File: src/rtl/clock_div_prog_if.sv
// clock_div_prog_if
// -----------------
// Groups the control, reload handshake and output signals of clock_div_prog.
// The system clock and reset are not part of the bundle; they stay plain
// ports on the divider.
//
// Signals
//   enable       : counter advance enable (master -> slave)
//   div_in       : proposed divisor (master -> slave)
//   load_valid   : load request for div_in (master -> slave)
//   load_ready   : divider can accept a load (slave -> master)
//   div_clock    : divided square wave (slave -> master)
//   tick         : one-cycle strobe at each div_clock rising edge (slave -> master)
//   cur_div      : divisor currently in force (slave -> master)
//   period_count : wrap counter, only with CLKDIV_PERIOD_COUNT_EN defined
//
// Optional feature macro: CLKDIV_PERIOD_COUNT_EN
interface clock_div_prog_if #(
    parameter int WIDTH = 24
);
    logic             enable;
    logic [WIDTH-1:0] div_in;
    logic             load_valid;
    logic             load_ready;
    logic             div_clock;
    logic             tick;
    logic [WIDTH-1:0] cur_div;
`ifdef CLKDIV_PERIOD_COUNT_EN
    logic [15:0]      period_count;

    modport master (
        output enable, div_in, load_valid,
        input  load_ready, div_clock, tick, cur_div, period_count
    );

    modport slave (
        input  enable, div_in, load_valid,
        output load_ready, div_clock, tick, cur_div, period_count
    );
`else
    modport master (
        output enable, div_in, load_valid,
        input  load_ready, div_clock, tick, cur_div
    );

    modport slave (
        input  enable, div_in, load_valid,
        output load_ready, div_clock, tick, cur_div
    );
`endif
endinterface

File: src/rtl/clock_div_prog.sv
// clock_div_prog
// --------------
// Runtime-programmable synchronous clock divider. A single WIDTH-bit counter
// produces a near-50% duty div_clock (high phase ceil(N/2) cycles) and a
// one-cycle tick strobe that consumers use as a clock enable. Everything runs
// on the rising edge of the system clock; no derived clocks are generated.
// A new divisor is accepted through a valid/ready handshake and only takes
// effect on a period boundary (or immediately while the counter is stopped).
//
// Parameters
//   WIDTH       : divisor and counter width
//   DEFAULT_DIV : divisor loaded at reset, 2 <= DEFAULT_DIV < 2**WIDTH
//
// Ports
//   clock : system clock, rising edge
//   reset : synchronous, active-low reset
//   bus   : clock_div_prog_if slave modport (enable, div_in, load_valid,
//           load_ready, div_clock, tick, cur_div [, period_count])
//
// Optional feature macro: CLKDIV_PERIOD_COUNT_EN adds a 16-bit count of
// completed periods on bus.period_count.
module clock_div_prog #(
    parameter int WIDTH       = 24,
    parameter int DEFAULT_DIV = 100000
) (
    input  logic              clock,
    input  logic              reset,
    clock_div_prog_if.slave   bus
);

    localparam logic [WIDTH-1:0] DEFAULT_DIV_W = WIDTH'(DEFAULT_DIV);

    logic [WIDTH-1:0] cnt;
    logic [WIDTH-1:0] cur_div_q;
    logic [WIDTH-1:0] pend_div;
    logic             pend;
    logic             div_clock_q;
    logic             tick_q;

    logic [WIDTH-1:0] last_cnt;
    logic [WIDTH-1:0] half_last;
    logic             wrap;
    logic             load_fire;
    logic [WIDTH-1:0] capture_div;

    // half_last is ceil(N/2)-1, the count at which the high phase ends.
    // Divisors 0 and 1 would make the counter meaningless, so they are
    // raised to 2 when captured.
    always_comb begin
        last_cnt    = cur_div_q - WIDTH'(1);
        half_last   = last_cnt >> 1;
        wrap        = bus.enable && (cnt == last_cnt);
        load_fire   = bus.load_valid && !pend;
        capture_div = (bus.div_in[WIDTH-1:1] == '0) ? WIDTH'(2) : bus.div_in;
    end

    // Counter and waveform generation. A pending divisor is swapped in only
    // when the counter returns to zero, so a shrinking divisor can never
    // leave the counter beyond the new last count. While stopped, a pending
    // divisor is applied at once and the waveform restarts from count 0.
    always_ff @(posedge clock) begin
        if (!reset) begin
            cnt         <= '0;
            cur_div_q   <= DEFAULT_DIV_W;
            div_clock_q <= 1'b0;
            tick_q      <= 1'b0;
        end else if (!bus.enable) begin
            tick_q <= 1'b0;
            if (pend) begin
                cur_div_q   <= pend_div;
                cnt         <= '0;
                div_clock_q <= 1'b0;
            end
        end else begin
            tick_q <= wrap;
            if (wrap) begin
                cnt         <= '0;
                div_clock_q <= 1'b1;
                if (pend) begin
                    cur_div_q <= pend_div;
                end
            end else begin
                cnt <= cnt + WIDTH'(1);
                if (cnt == half_last) begin
                    div_clock_q <= 1'b0;
                end
            end
        end
    end

    // Reload handshake. A transfer can only happen with nothing pending, so
    // it never collides with the edge that consumes the pending value; a
    // value captured on a wrap edge therefore waits for the following wrap.
    always_ff @(posedge clock) begin
        if (!reset) begin
            pend     <= 1'b0;
            pend_div <= DEFAULT_DIV_W;
        end else if (load_fire) begin
            pend     <= 1'b1;
            pend_div <= capture_div;
        end else if (pend && (!bus.enable || wrap)) begin
            pend <= 1'b0;
        end
    end

`ifdef CLKDIV_PERIOD_COUNT_EN
    logic [15:0] period_count_q;

    // Completed-period counter; rolls over naturally at 16 bits.
    always_ff @(posedge clock) begin
        if (!reset) begin
            period_count_q <= '0;
        end else if (wrap) begin
            period_count_q <= period_count_q + 16'd1;
        end
    end

    assign bus.period_count = period_count_q;
`endif

    assign bus.load_ready = !pend;
    assign bus.div_clock  = div_clock_q;
    assign bus.tick       = tick_q;
    assign bus.cur_div    = cur_div_q;

endmodule

File: src/flat_wrapper.sv
// flat-port wrapper written by rule: the top's interface ports become plain ports
module clock_div_prog_flat 
#(
    parameter int WIDTH       = 24,
    parameter int DEFAULT_DIV = 100000
)
  (clock, reset, bus_enable, bus_div_in, bus_load_valid, bus_load_ready, bus_div_clock, bus_tick, bus_cur_div);
  clock_div_prog_if #(.WIDTH(WIDTH)) bus_i ();
  input  logic clock;
  input  logic reset;
  input wire logic [$bits(bus_i.enable)-1:0] bus_enable;
  input wire logic [$bits(bus_i.div_in)-1:0] bus_div_in;
  input wire logic [$bits(bus_i.load_valid)-1:0] bus_load_valid;
  output wire logic [$bits(bus_i.load_ready)-1:0] bus_load_ready;
  output wire logic [$bits(bus_i.div_clock)-1:0] bus_div_clock;
  output wire logic [$bits(bus_i.tick)-1:0] bus_tick;
  output wire logic [$bits(bus_i.cur_div)-1:0] bus_cur_div;
  assign bus_i.enable = bus_enable;
  assign bus_i.div_in = bus_div_in;
  assign bus_i.load_valid = bus_load_valid;
  assign bus_load_ready = bus_i.load_ready;
  assign bus_div_clock = bus_i.div_clock;
  assign bus_tick = bus_i.tick;
  assign bus_cur_div = bus_i.cur_div;
  clock_div_prog #(.WIDTH(WIDTH), .DEFAULT_DIV(DEFAULT_DIV)) u_core (.clock(clock), .reset(reset), .bus(bus_i));
endmodule
File: config.mk
export PLATFORM = ihp-sg13g2
export DESIGN_NAME = clock_div_prog_flat
export DESIGN_NICKNAME = d
export VERILOG_FILES = /design/src/rtl/clock_div_prog_if.sv /design/src/rtl/clock_div_prog.sv /design/src/flat_wrapper.sv
export SDC_FILE = /design/constraint.sdc
export NUM_CORES = 1
export LEC_CHECK = 0
export BUFFER_PORTS_ARGS = -buffer_cell sg13g2_buf_2
export CAP_MARGIN = 20
export CORE_UTILIZATION = 60
export DETAILED_ROUTE_END_ITERATION = 8
export GPL_ROUTABILITY_DRIVEN = 0
export PLACE_DENSITY_LB_ADDON = 0.15
export SLEW_MARGIN = 20
export SYNTH_ARGS = -nofsm -noshare
export SYNTH_HDL_FRONTEND = slang
export SYNTH_SLANG_ARGS = --single-unit
File: constraint.sdc
create_clock -name clock -period 2.7 [get_ports clock]
set_input_delay 0.135 -clock clock [delete_from_list [all_inputs] [get_ports clock]]
set_output_delay 0.135 -clock clock [all_outputs]
set_load 0.1 [all_outputs]
==> results.yml, run 1 <==
run_status:
  status: "finished, violations left"
  failed_checks: "max-fanout violations"
floorplan:
  die_w_um: 162.6
  core_mm2: 0.01587
  dieArea_mm2: 0.02643
  io_pins: 55
  fp.dieH_um: 162.6
  start_util_pct: 61.54
  tapCellCount: 0
  rows: 33
yosys:
  synth_ff_type: "dfrbpq_1"
  synth_xor_area_share_pct: 7.730
  ys_seq_area_share_pct: 37.63
  synth_comb_area_leader: "simple AND/OR/NAND/NOR gates"
  netlist_instances: 665
  synth-simple-area-share_pct: 30.49
  avgSynthCellArea_um2: 14.68
  netlist.area_leader.share_pct: 37.63
  synth_area_leaders: "dfrbpq_1 (38%), mux2_1 (7.1%), nand2_1 (5.9%)"
  yosysWarnings: 1
  synth_mux_area_share_pct: 7.061
  ys_types: 34
  yosys-top-cells-count: "nand2_1 (79), dfrbpq_1 (75), nor2_1 (49)"
  synth_compound_area_share_pct: 9.287
  syn-cell-area_mm2: 0.009765
  yosysMostFrequentCell: "nand2_1"
  synth_area_leader_cell: "dfrbpq_1"
  ys_ff_latch: 75
cts:
  ctsHoldBuffers: 20
  postCtsSetupBuffers: 0
  cts_resized: 0
  clock_latency_ns: 0.34
  cts.htree.levels: 4
  cts_sinks: 75
  clockBufferDepth: 2
  cts_tree: "done"
  cts_root_buf: "buf_4"
  cts_inserted_buffers: 17
  path_clk_slew_ns: 0.04
layout:
  multiInputGateArea_mm2: 0.005329
  drive_gt1_share_pct: 9.951
  nets: 849
  regArea_mm2: 0.003674
  fillers: 757
  utilization_pct: 71.11
  area_growth_pct: 15.55
  antenna_cells: 0
timing:
  worst_slew_pin_slew_ns: 0.3861
  drv_fanout: 1
  finalSetupViolations: 0
  slew_violations: 0
  maxSlewHeadroom_pct: 84.60
  post-route-min-period_ns: 2.500
  fin_setup_tns_ns: 0
  max_freq_mhz: 399.9
  hold_violations: 0
  layout_worst_path_cycle_share_pct: 92.61
  clock_skew_ns: 0.009601
  grt_setup_unrepaired: "false"
power_and_ir_drop:
  ir_drop_mv: 2.952
  p_leak_nw: 348.0
  p_per_area_mw_per_mm2: 222.1
routing:
  drcViolationCount: 0
  drt-initial-drc-count: 451
  drt-pass1-iter-count: 5
  wl_per_cell_um: 23.79
  wl_um: 19610
  via_count: 5031
  ant_nets: 0
  vias_per_cell: 6.106
setup_path:
  cp_max_fo: 8
  worstPathCellList: "nor4_2, nand4_1, buf_1, buf_1, nor2_1, a221oi_1, nor4_2, nand4_1, a21oi_2, buf_2, buf_2, mux2_1"
  crit_arrival_ns: 2.72
  endpoint_kind: "flip-flop"
  max_stage_delay_ns: 0.25
  slowest_stage: "dfrbpq_1"
  cp.required_ns: 2.92
  cp-start-kind: "flip-flop"
  critPathKind: "flip-flop to flip-flop"
place:
  dp_hpwl_um: 15200
  port_buffers: 54
global_route:
  use_metal2_pct: 27.30
  globalRoutemetal3Util_pct: 15.13
  grt_use_total_pct: 10.48
  grt_pass1_wl_um: 31550
  grt_pass1_vias: 4912
  grt_max_degree: 17
  gr-usage-metal4_pct: 0.9887
  antenna_found_initial: 0
  grt.busiest_layer: "Metal2"
  grt-ovfl-total: 0
job:
  maxCapViolations: 0
worst_hold_path:
  min_path_type: "primary input to flip-flop"
[cell type report]
type	count	share of cell area, %
Clock buffer	17	3.473
Clock inverter	5	0.2412
Inverter	20	0.9648
Multi-Input combinational cell	507	47.23
Sequential cell	75	32.56
Tie cell	75	4.824
Timing Repair Buffer	125	10.71
[report_power, final]
part | total (mW) | internal [mW] | switching, mW
Combinational | 0.207 | 0.0830 | 0.123
Sequential | 1.53 | 1.52 | 0.0146
Clock | 0.765 | 0.452 | 0.313
Total | 2.51 | 2.05 | 0.451
[flip-flops by register name (all words and copies together), names as in the netlist]
name and flops:
u_core.bus.cur_div 24, u_core.bus.div_clock 1, u_core.pend_div 24, u_core.pend 1
u_core.bus.tick 1, u_core.cnt 24
[metrics by stage]
step | total power [mW] | setup WS (ns) | cells | hold slack [ns] | cell area (µm²)
2_1_floorplan | 1.686 | 0.4534 | 739 | 0.2344 | 10300
3_3_place_gp | 1.726 | 0.3830 | 780 | 0.2868 | 10510
3_5_place_dp | 1.732 | 0.2853 | 780 | 0.2905 | 10510
4_1_cts | 2.512 | 0.2360 | 822 | 0.0005668 | 11250
5_1_grt | 2.590 | 0.01053 | 824 | 0.006945 | 11280
6_report | 2.506 | 0.1996 | 824 | 0.02444 | 11280
[critical path: cells and delay by family (launching register included)]
kind / cells / cell delay [ns]
simple gates: 5 / 0.92
buf+inv: 4 / 0.68
compound gates: 2 / 0.33
flops: 1 / 0.25
mux: 1 / 0.19
[placed cells by master, fill, tap and decap left out, types with 7 or more instances in the layout]
cell type and n:
dfrbpq_1 75, dlygate4sd3_1 22, o21ai_1 24, and2_1 38, mux2_1 38, a22oi_1 10
nand2_1 79, nand3_1 21, a221oi_1 7, nand2b_1 26, nor4_1 13, buf_2 56
buf_8 16, a21oi_1 47, nor3_1 26, xor2_1 23, xnor2_1 29, inv_1 25
nor2b_1 17, nor2_1 49, nand4_1 16, or2_1 7, tiehi 75, nor4_2 7
buf_1 47
[path summary, 6_finish.rpt]
check | from | endpoint | slack (ns) | cells past startpoint
worst max-delay path | u_core.bus.cur_div[1] | u_core.bus.cur_div[4] | 0.20 | 12
worst min-delay path | bus_div_in[16] | u_core.pend_div[16] | 0.02 | 3
worst max register to register | u_core.bus.cur_div[1] | u_core.bus.cur_div[4] | 0.20 | 12
worst min register to register | u_core.pend_div[12] | u_core.pend_div[12] | 0.30 | 2
[layer usage]
metal	vias to the layer above	wire, µm
Metal1	2554	-
Metal3	237	7967
Metal4	2	1601
Metal5	-	25
Metal2	2238	10010
[kinds of logic after synthesis]
group	after synthesis
AO/OA/AOI/OAI	92
XOR/XNOR	52
buffers and inverters	82
flip-flops	75
multiplexers	38
other	1
AND/OR/NAND/NOR	325
No activity file was read; power rests on OpenSTA's default activity.
==> inputs of run 2 (changes only) <==
- ABC_AREA: not set -> 1
- CORE_UTILIZATION: 60 -> 59
==> run 2 against run 1 <==
Against the previous run:
- via count down 17%
- synthesized cell count down 12%
- non-clock buffer count down 4
- combinational power up 68%
- design area down 7.5%
- fmax down 9.0%
- routed wire length down 21%
- cell count down 4.0%
- the flow finishes with violations (max-fanout violations, negative setup slack)
- clock skew down 0.0029 ns
- count of clock-buffer cells in the layout up 10
==> results.yml, run 2 <==
cts:
  clock_latency_ns: 0.34
  cts_tree: "done"
  clockBufferDepth: 2
  cts_inserted_buffers: 17
  cts.htree.levels: 4
  cts_root_buf: "buf_4"
  path_clk_slew_ns: 0.03
  cts_sinks: 75
floorplan:
  io_pins: 55
  fp.dieH_um: 152.7
  rows: 30
  dieArea_mm2: 0.02332
  core_mm2: 0.01328
  start_util_pct: 61.56
  die_w_um: 152.7
  tapCellCount: 0
yosys:
  yosysMostFrequentCell: "nand2_1"
  netlist.area_leader.share_pct: 44.94
  netlist_instances: 585
  synth_area_leaders: "dfrbpq_1 (45%), nand2_1 (9.6%), xnor2_1 (7.1%)"
  synth_area_leader_cell: "dfrbpq_1"
  avgSynthCellArea_um2: 13.98
  ys_seq_area_share_pct: 44.94
  synth_ff_type: "dfrbpq_1"
  ys_ff_latch: 75
  yosysWarnings: 1
  ys_types: 26
  syn-cell-area_mm2: 0.008176
  yosys-top-cells-count: "nand2_1 (108), dfrbpq_1 (75), inv_1 (73)"
timing:
  setup_ws_ns: -0.04878
  hold_violations: 0
  slew_violations: 0
  clock_skew_ns: 0.006748
  layout_worst_path_cycle_share_pct: 101.8
  post-route-min-period_ns: 2.749
  finalSetupViolations: 32
  grt_setup_unrepaired: "true"
  whs_ns: 0.01847
  max_freq_mhz: 363.8
  maxSlewHeadroom_pct: 91.17
  worst_slew_pin_slew_ns: 0.2215
  drv_fanout: 1
power_and_ir_drop:
  ir_drop_mv: 4.858
  p_leak_nw: 244.9
  p_per_area_mw_per_mm2: 261.9
global_route:
  grt_use_total_pct: 8.838
  grt_pass1_vias: 4123
  antenna_found_initial: 0
  grt-ovfl-total: 0
  grt_max_degree: 17
  grt_pass1_wl_um: 24190
routing:
  drt-initial-drc-count: 272
  ant_nets: 0
  via_count: 4152
  wl_um: 15450
  vias_per_cell: 5.249
  drt-pass1-iter-count: 4
  drcViolationCount: 0
  wl_per_cell_um: 19.53
layout:
  fillers: 563
  drive_gt1_share_pct: 21.87
  mostFrequentLayoutCell: "nand2_1"
  final_cell_area_mm2: 0.01043
  area_growth_pct: 27.61
  nets: 806
  final_cell_mix: "nand2_1 (96), inv_1 (75), tiehi (75)"
  antenna_cells: 0
setup_path:
  endpoint_kind: "flip-flop"
  cp_max_fo: 6
  crit_arrival_ns: 2.95
  cp-start-kind: "flip-flop"
  cp.required_ns: 2.90
  rr_worst_depth: 22
  critPathKind: "flip-flop to flip-flop"
run_status:
  failed_checks: "max-fanout violations, negative setup slack"
  status: "finished, violations left"
place:
  dp_hpwl_um: 11560
  postPlaceCellArea_mm2: 0.009273
  port_buffers: 54
job:
  maxCapViolations: 0
worst_hold_path:
  min_path_type: "primary input to flip-flop"
  holdPathStages: 3
-- run 2: timing repair --
action,CTS,global route
pin swaps,2,32
gates resized for setup,1,70
hold buffers,5,2
hold endpoints to repair,5,2
setup endpoints to repair,30,51
setup buffers,3,22
-- run 2: kinds of logic (layout without fill, tap and decap cells) --
logic type | Yosys count | after routing | synth area share, %
AND/OR/NAND/NOR | 309 | 309 | 32.02
buffers and inverters | 95 | 227 | 8.100
flip-flops | 75 | 75 | 44.94
AO/OA/AOI/OAI | 58 | 58 | 6.502
XOR/XNOR | 47 | 47 | 8.344
other | 1 | 75 | 0.08877
-- run 2: final timing paths --
path	from	to	slack, ns
hold reg to reg	u_core.pend_div[17]	u_core.pend_div[17]	0.29
setup reg to reg	u_core.bus.cur_div[2]	u_core.bus.cur_div[15]	-0.05
setup / recovery	u_core.bus.cur_div[2]	u_core.bus.cur_div[15]	-0.05
hold / removal	bus_div_in[2]	u_core.pend_div[2]	0.02
-- run 2: metrics by stage --
step | cells | total power [mW] | worst slack [ns] | TNS, ns | utilization [%]
floorplan | 659 | 1.830 | -0.2051 | -6.725 | -
global placement | 730 | 1.892 | 0.06828 | 0 | 69.82
detailed placement | 730 | 1.901 | -0.06036 | -0.6501 | 69.82
CTS | 770 | 2.717 | 0.00007638 | 0 | 74.40
global route | 791 | 2.834 | -0.2782 | -10.66 | 78.55
finish | 791 | 2.733 | -0.04878 | -0.5386 | 78.55
-- run 2: layer usage --
| layer | global-route usage, % | wire length, µm | vias up |
|---|---|---|---|
| Metal1 | - | - | 2249 |
| Metal3 | 13.26 | 6230 | 125 |
| Metal5 | 0 | 3 | - |
| Metal2 | 23.06 | 8438 | 1776 |
| Metal4 | 0.2747 | 774 | 2 |
-- run 2: area by class of cell --
| class | count | area (µm²) | area share, % |
|---|---|---|---|
| clock inverter | 5 | 27.22 | 0.2609 |
| sequential | 75 | 3685 | 35.32 |
| multi-input combinational | 414 | 4077 | 39.08 |
| inverter | 74 | 420.9 | 4.035 |
| timing repair buffer | 121 | 1214 | 11.63 |
| tie | 75 | 544.3 | 5.217 |
| clock buffer | 27 | 464.5 | 4.452 |
-- run 2: power breakdown --
part | switching [mW] | internal, mW | total, mW
registers | 0.0283 | 1.55 | 1.58
clock network | 0.313 | 0.493 | 0.807
logic | 0.230 | 0.118 | 0.348
total | 0.571 | 2.16 | 2.73
-- run 2: critical path, stage by stage, from the launching register on --
cell and delay [ns]:
dfrbpq_2 0.19, inv_2 0.05, nand4_1 0.10, buf_2 0.11, nor3_2 0.10, nand4_1 0.17, nor3_2 0.15, nand3_1 0.17
buf_1 0.12, nor3_2 0.11, nand3_1 0.12, buf_4 0.11, nor3_2 0.13, nand3_1 0.17, nand2_2 0.06, nand2_2 0.06
xnor2_1 0.08, nand3_1 0.15, nand2_2 0.11, nand2_2 0.13, buf_8 0.12, nand2_2 0.03, nand3_1 0.08
==> inputs of run 3 (changes only) <==
--- a/config.mk
+++ b/config.mk
@@ -10,5 +10,6 @@
 export CAP_MARGIN = 20
-export CORE_UTILIZATION = 59
+export CORE_UTILIZATION = 40
 export DETAILED_ROUTE_END_ITERATION = 8
 export GPL_ROUTABILITY_DRIVEN = 0
+export HOLD_SLACK_MARGIN = 0.12
 export PLACE_DENSITY_LB_ADDON = 0.15
==> constraint.sdc (replaced) <==
create_clock -name clock -period 2.7 [get_ports clock]
set_input_delay 0.675 -clock clock [delete_from_list [all_inputs] [get_ports clock]]
set_output_delay 0.675 -clock clock [all_outputs]
set_load 0.1 [all_outputs]
==> run 3 against run 2 <==
Against the previous run:
- the run ends with max-fanout violations unresolved
- critical path type unchanged
- fmax is 2.0% higher
- die area is 36% higher
- routed wire length fell by 1.9%
- non-clock buffer count up 3
- highest routed layer is now Metal4
==> results.yml, run 3 (same netlist as run 2, synthesis figures left out) <==
setup_path:
  critPathKind: "flip-flop to flip-flop"
  crit_arrival_ns: 2.87
  cp-start-kind: "flip-flop"
  worstPathCellList: "nor2_2, nand4_1, nor3_2, nand4_1, nor3_2, buf_1, nand4_1, buf_1, nand2_1, nand3_1, nand2_1, nand3_1, nor3_2, nand3_1, nor3_2, nand3_1, nand2_2, nand2_2, inv_8, buf_16, nor2_2, nor2_2"
  cp.required_ns: 2.87
  max_stage_delay_ns: 0.21
  slowest_stage: "dfrbpq_2"
  cp_max_fo: 8
  endpoint_kind: "flip-flop"
power_and_ir_drop:
  p_leak_nw: 631.5
  power_mw: 3.240
  ir_drop_mv: 12.83
  p_per_area_mw_per_mm2: 304.0
timing:
  max_freq_mhz: 371.1
  layout_worst_path_cycle_share_pct: 99.80
  worst_slew_pin_slew_ns: 0.2277
  fin_setup_tns_ns: 0
  finalSetupViolations: 0
  setup_ws_ns: 0.005302
  maxSlewHeadroom_pct: 90.92
  drv_fanout: 1
  hold_violations: 0
  post-route-min-period_ns: 2.695
  slew_violations: 0
  clock_skew_ns: 0.003591
  grt_setup_unrepaired: "true"
floorplan:
  core_mm2: 0.01994
  fp.dieH_um: 178.0
  die_w_um: 178.0
  start_util_pct: 41.00
  io_pins: 55
  dieArea_mm2: 0.03167
  rows: 37
  tapCellCount: 0
cts:
  path_clk_slew_ns: 0.03
  cts_tree: "done"
  cts_sinks: 75
  cts.htree.levels: 4
  ctsHoldBuffers: 0
  cts_root_buf: "buf_8"
  cts_inserted_buffers: 17
  clockBufferDepth: 2
  clock_latency_ns: 0.29
routing:
  ant_nets: 0
  wl_um: 15150
  wl_metal4_um: 210
  wl_per_cell_um: 19.08
  wl_metal3_um: 6691
  via_count: 3994
  vias_per_cell: 5.030
  drcViolationCount: 0
  drt-pass1-iter-count: 4
  wl_metal2_um: 8249
  drt-initial-drc-count: 117
run_status:
  failed_checks: "max-fanout violations"
  status: "finished, violations left"
layout:
  antenna_cells: 0
  nets: 809
  final_cell_mix: "nand2_1 (98), inv_1 (78), tiehi (75)"
  fillers: 1191
  fin_cells: 794
  drive_gt1_share_pct: 18.51
  area_growth_pct: 30.36
  mostFrequentLayoutCell: "nand2_1"
global_route:
  grt_pass1_vias: 4084
  grt-ovfl-total: 0
  grt_use_total_pct: 6.683
  grt_max_degree: 17
  antenna_found_initial: 0
  grt_pass1_wl_um: 24100
place:
  post-place-ws_ns: -0.05989
  dp.cells: 741
  dp_hpwl_um: 11860
  port_buffers: 54
job:
  maxCapViolations: 0
worst_hold_path:
  min_path_type: "flip-flop to flip-flop"
-- run 3: cell type report --
class | count | area, µm² | area share (%)
Tie cell | 75 | 544.3 | 5.107
Clock inverter | 5 | 27.22 | 0.2554
Clock buffer | 27 | 821.9 | 7.712
Timing Repair Buffer | 124 | 1221 | 11.46
Multi-Input combinational cell | 414 | 3948 | 37.04
Sequential cell | 75 | 3680 | 34.52
Inverter | 74 | 415.5 | 3.899
-- run 3: power breakdown --
group,internal (mW),switching [mW]
registers,1.55,0.0283
clock network,0.933,0.389
logic,0.114,0.224
total,2.60,0.641
-- run 3: per-layer routing --
layer	global-route usage, %	share of wire [%]	up-vias
Metal3	10.80	44	40
Metal2	16.50	54	1694
Metal1	-	-	2260
Metal4	0	1.4	0
Metal5	0	0	-
-- run 3: worst max-delay path, delay by kind of cell (launching register included) --
kind / cells / cell delay, ns
buffers and inverters: 4 / 0.35
and+or+nand+nor: 18 / 2.01
DFF: 1 / 0.21
-- run 3: stage by stage --
| step | utilization, % | hold WS, ns | area [µm²] |
|---|---|---|---|
| after detailed placement | 47.07 | 0.2888 | 9384 |
| after floorplan | - | 0.2696 | 8762 |
| after global placement | 47.07 | 0.2845 | 9384 |
| final | 53.45 | 0.2892 | 10660 |
| after global routing | 53.45 | 0.3098 | 10660 |
| after CTS | 51.32 | 0.2965 | 10230 |
-- run 3: repair_timing --
item                                   4_1_cts  5_1_grt
setup endpoints to repair                    0       51
setup buffers                                0       21
endpoints found under the hold margin        0        0
resized for setup                            0       45
-- run 3: path summary, 6_finish.rpt --
kind / end / slack (ns) / start / cells past startpoint
max: u_core.bus.cur_div[18] / 0.005 / u_core.bus.cur_div[0] / 22
min: u_core.pend_div[18] / 0.29 / u_core.pend_div[18] / 2
max reg2reg: u_core.bus.cur_div[18] / 0.005 / u_core.bus.cur_div[0] / 22
min reg2reg: u_core.pend_div[18] / 0.29 / u_core.pend_div[18] / 2
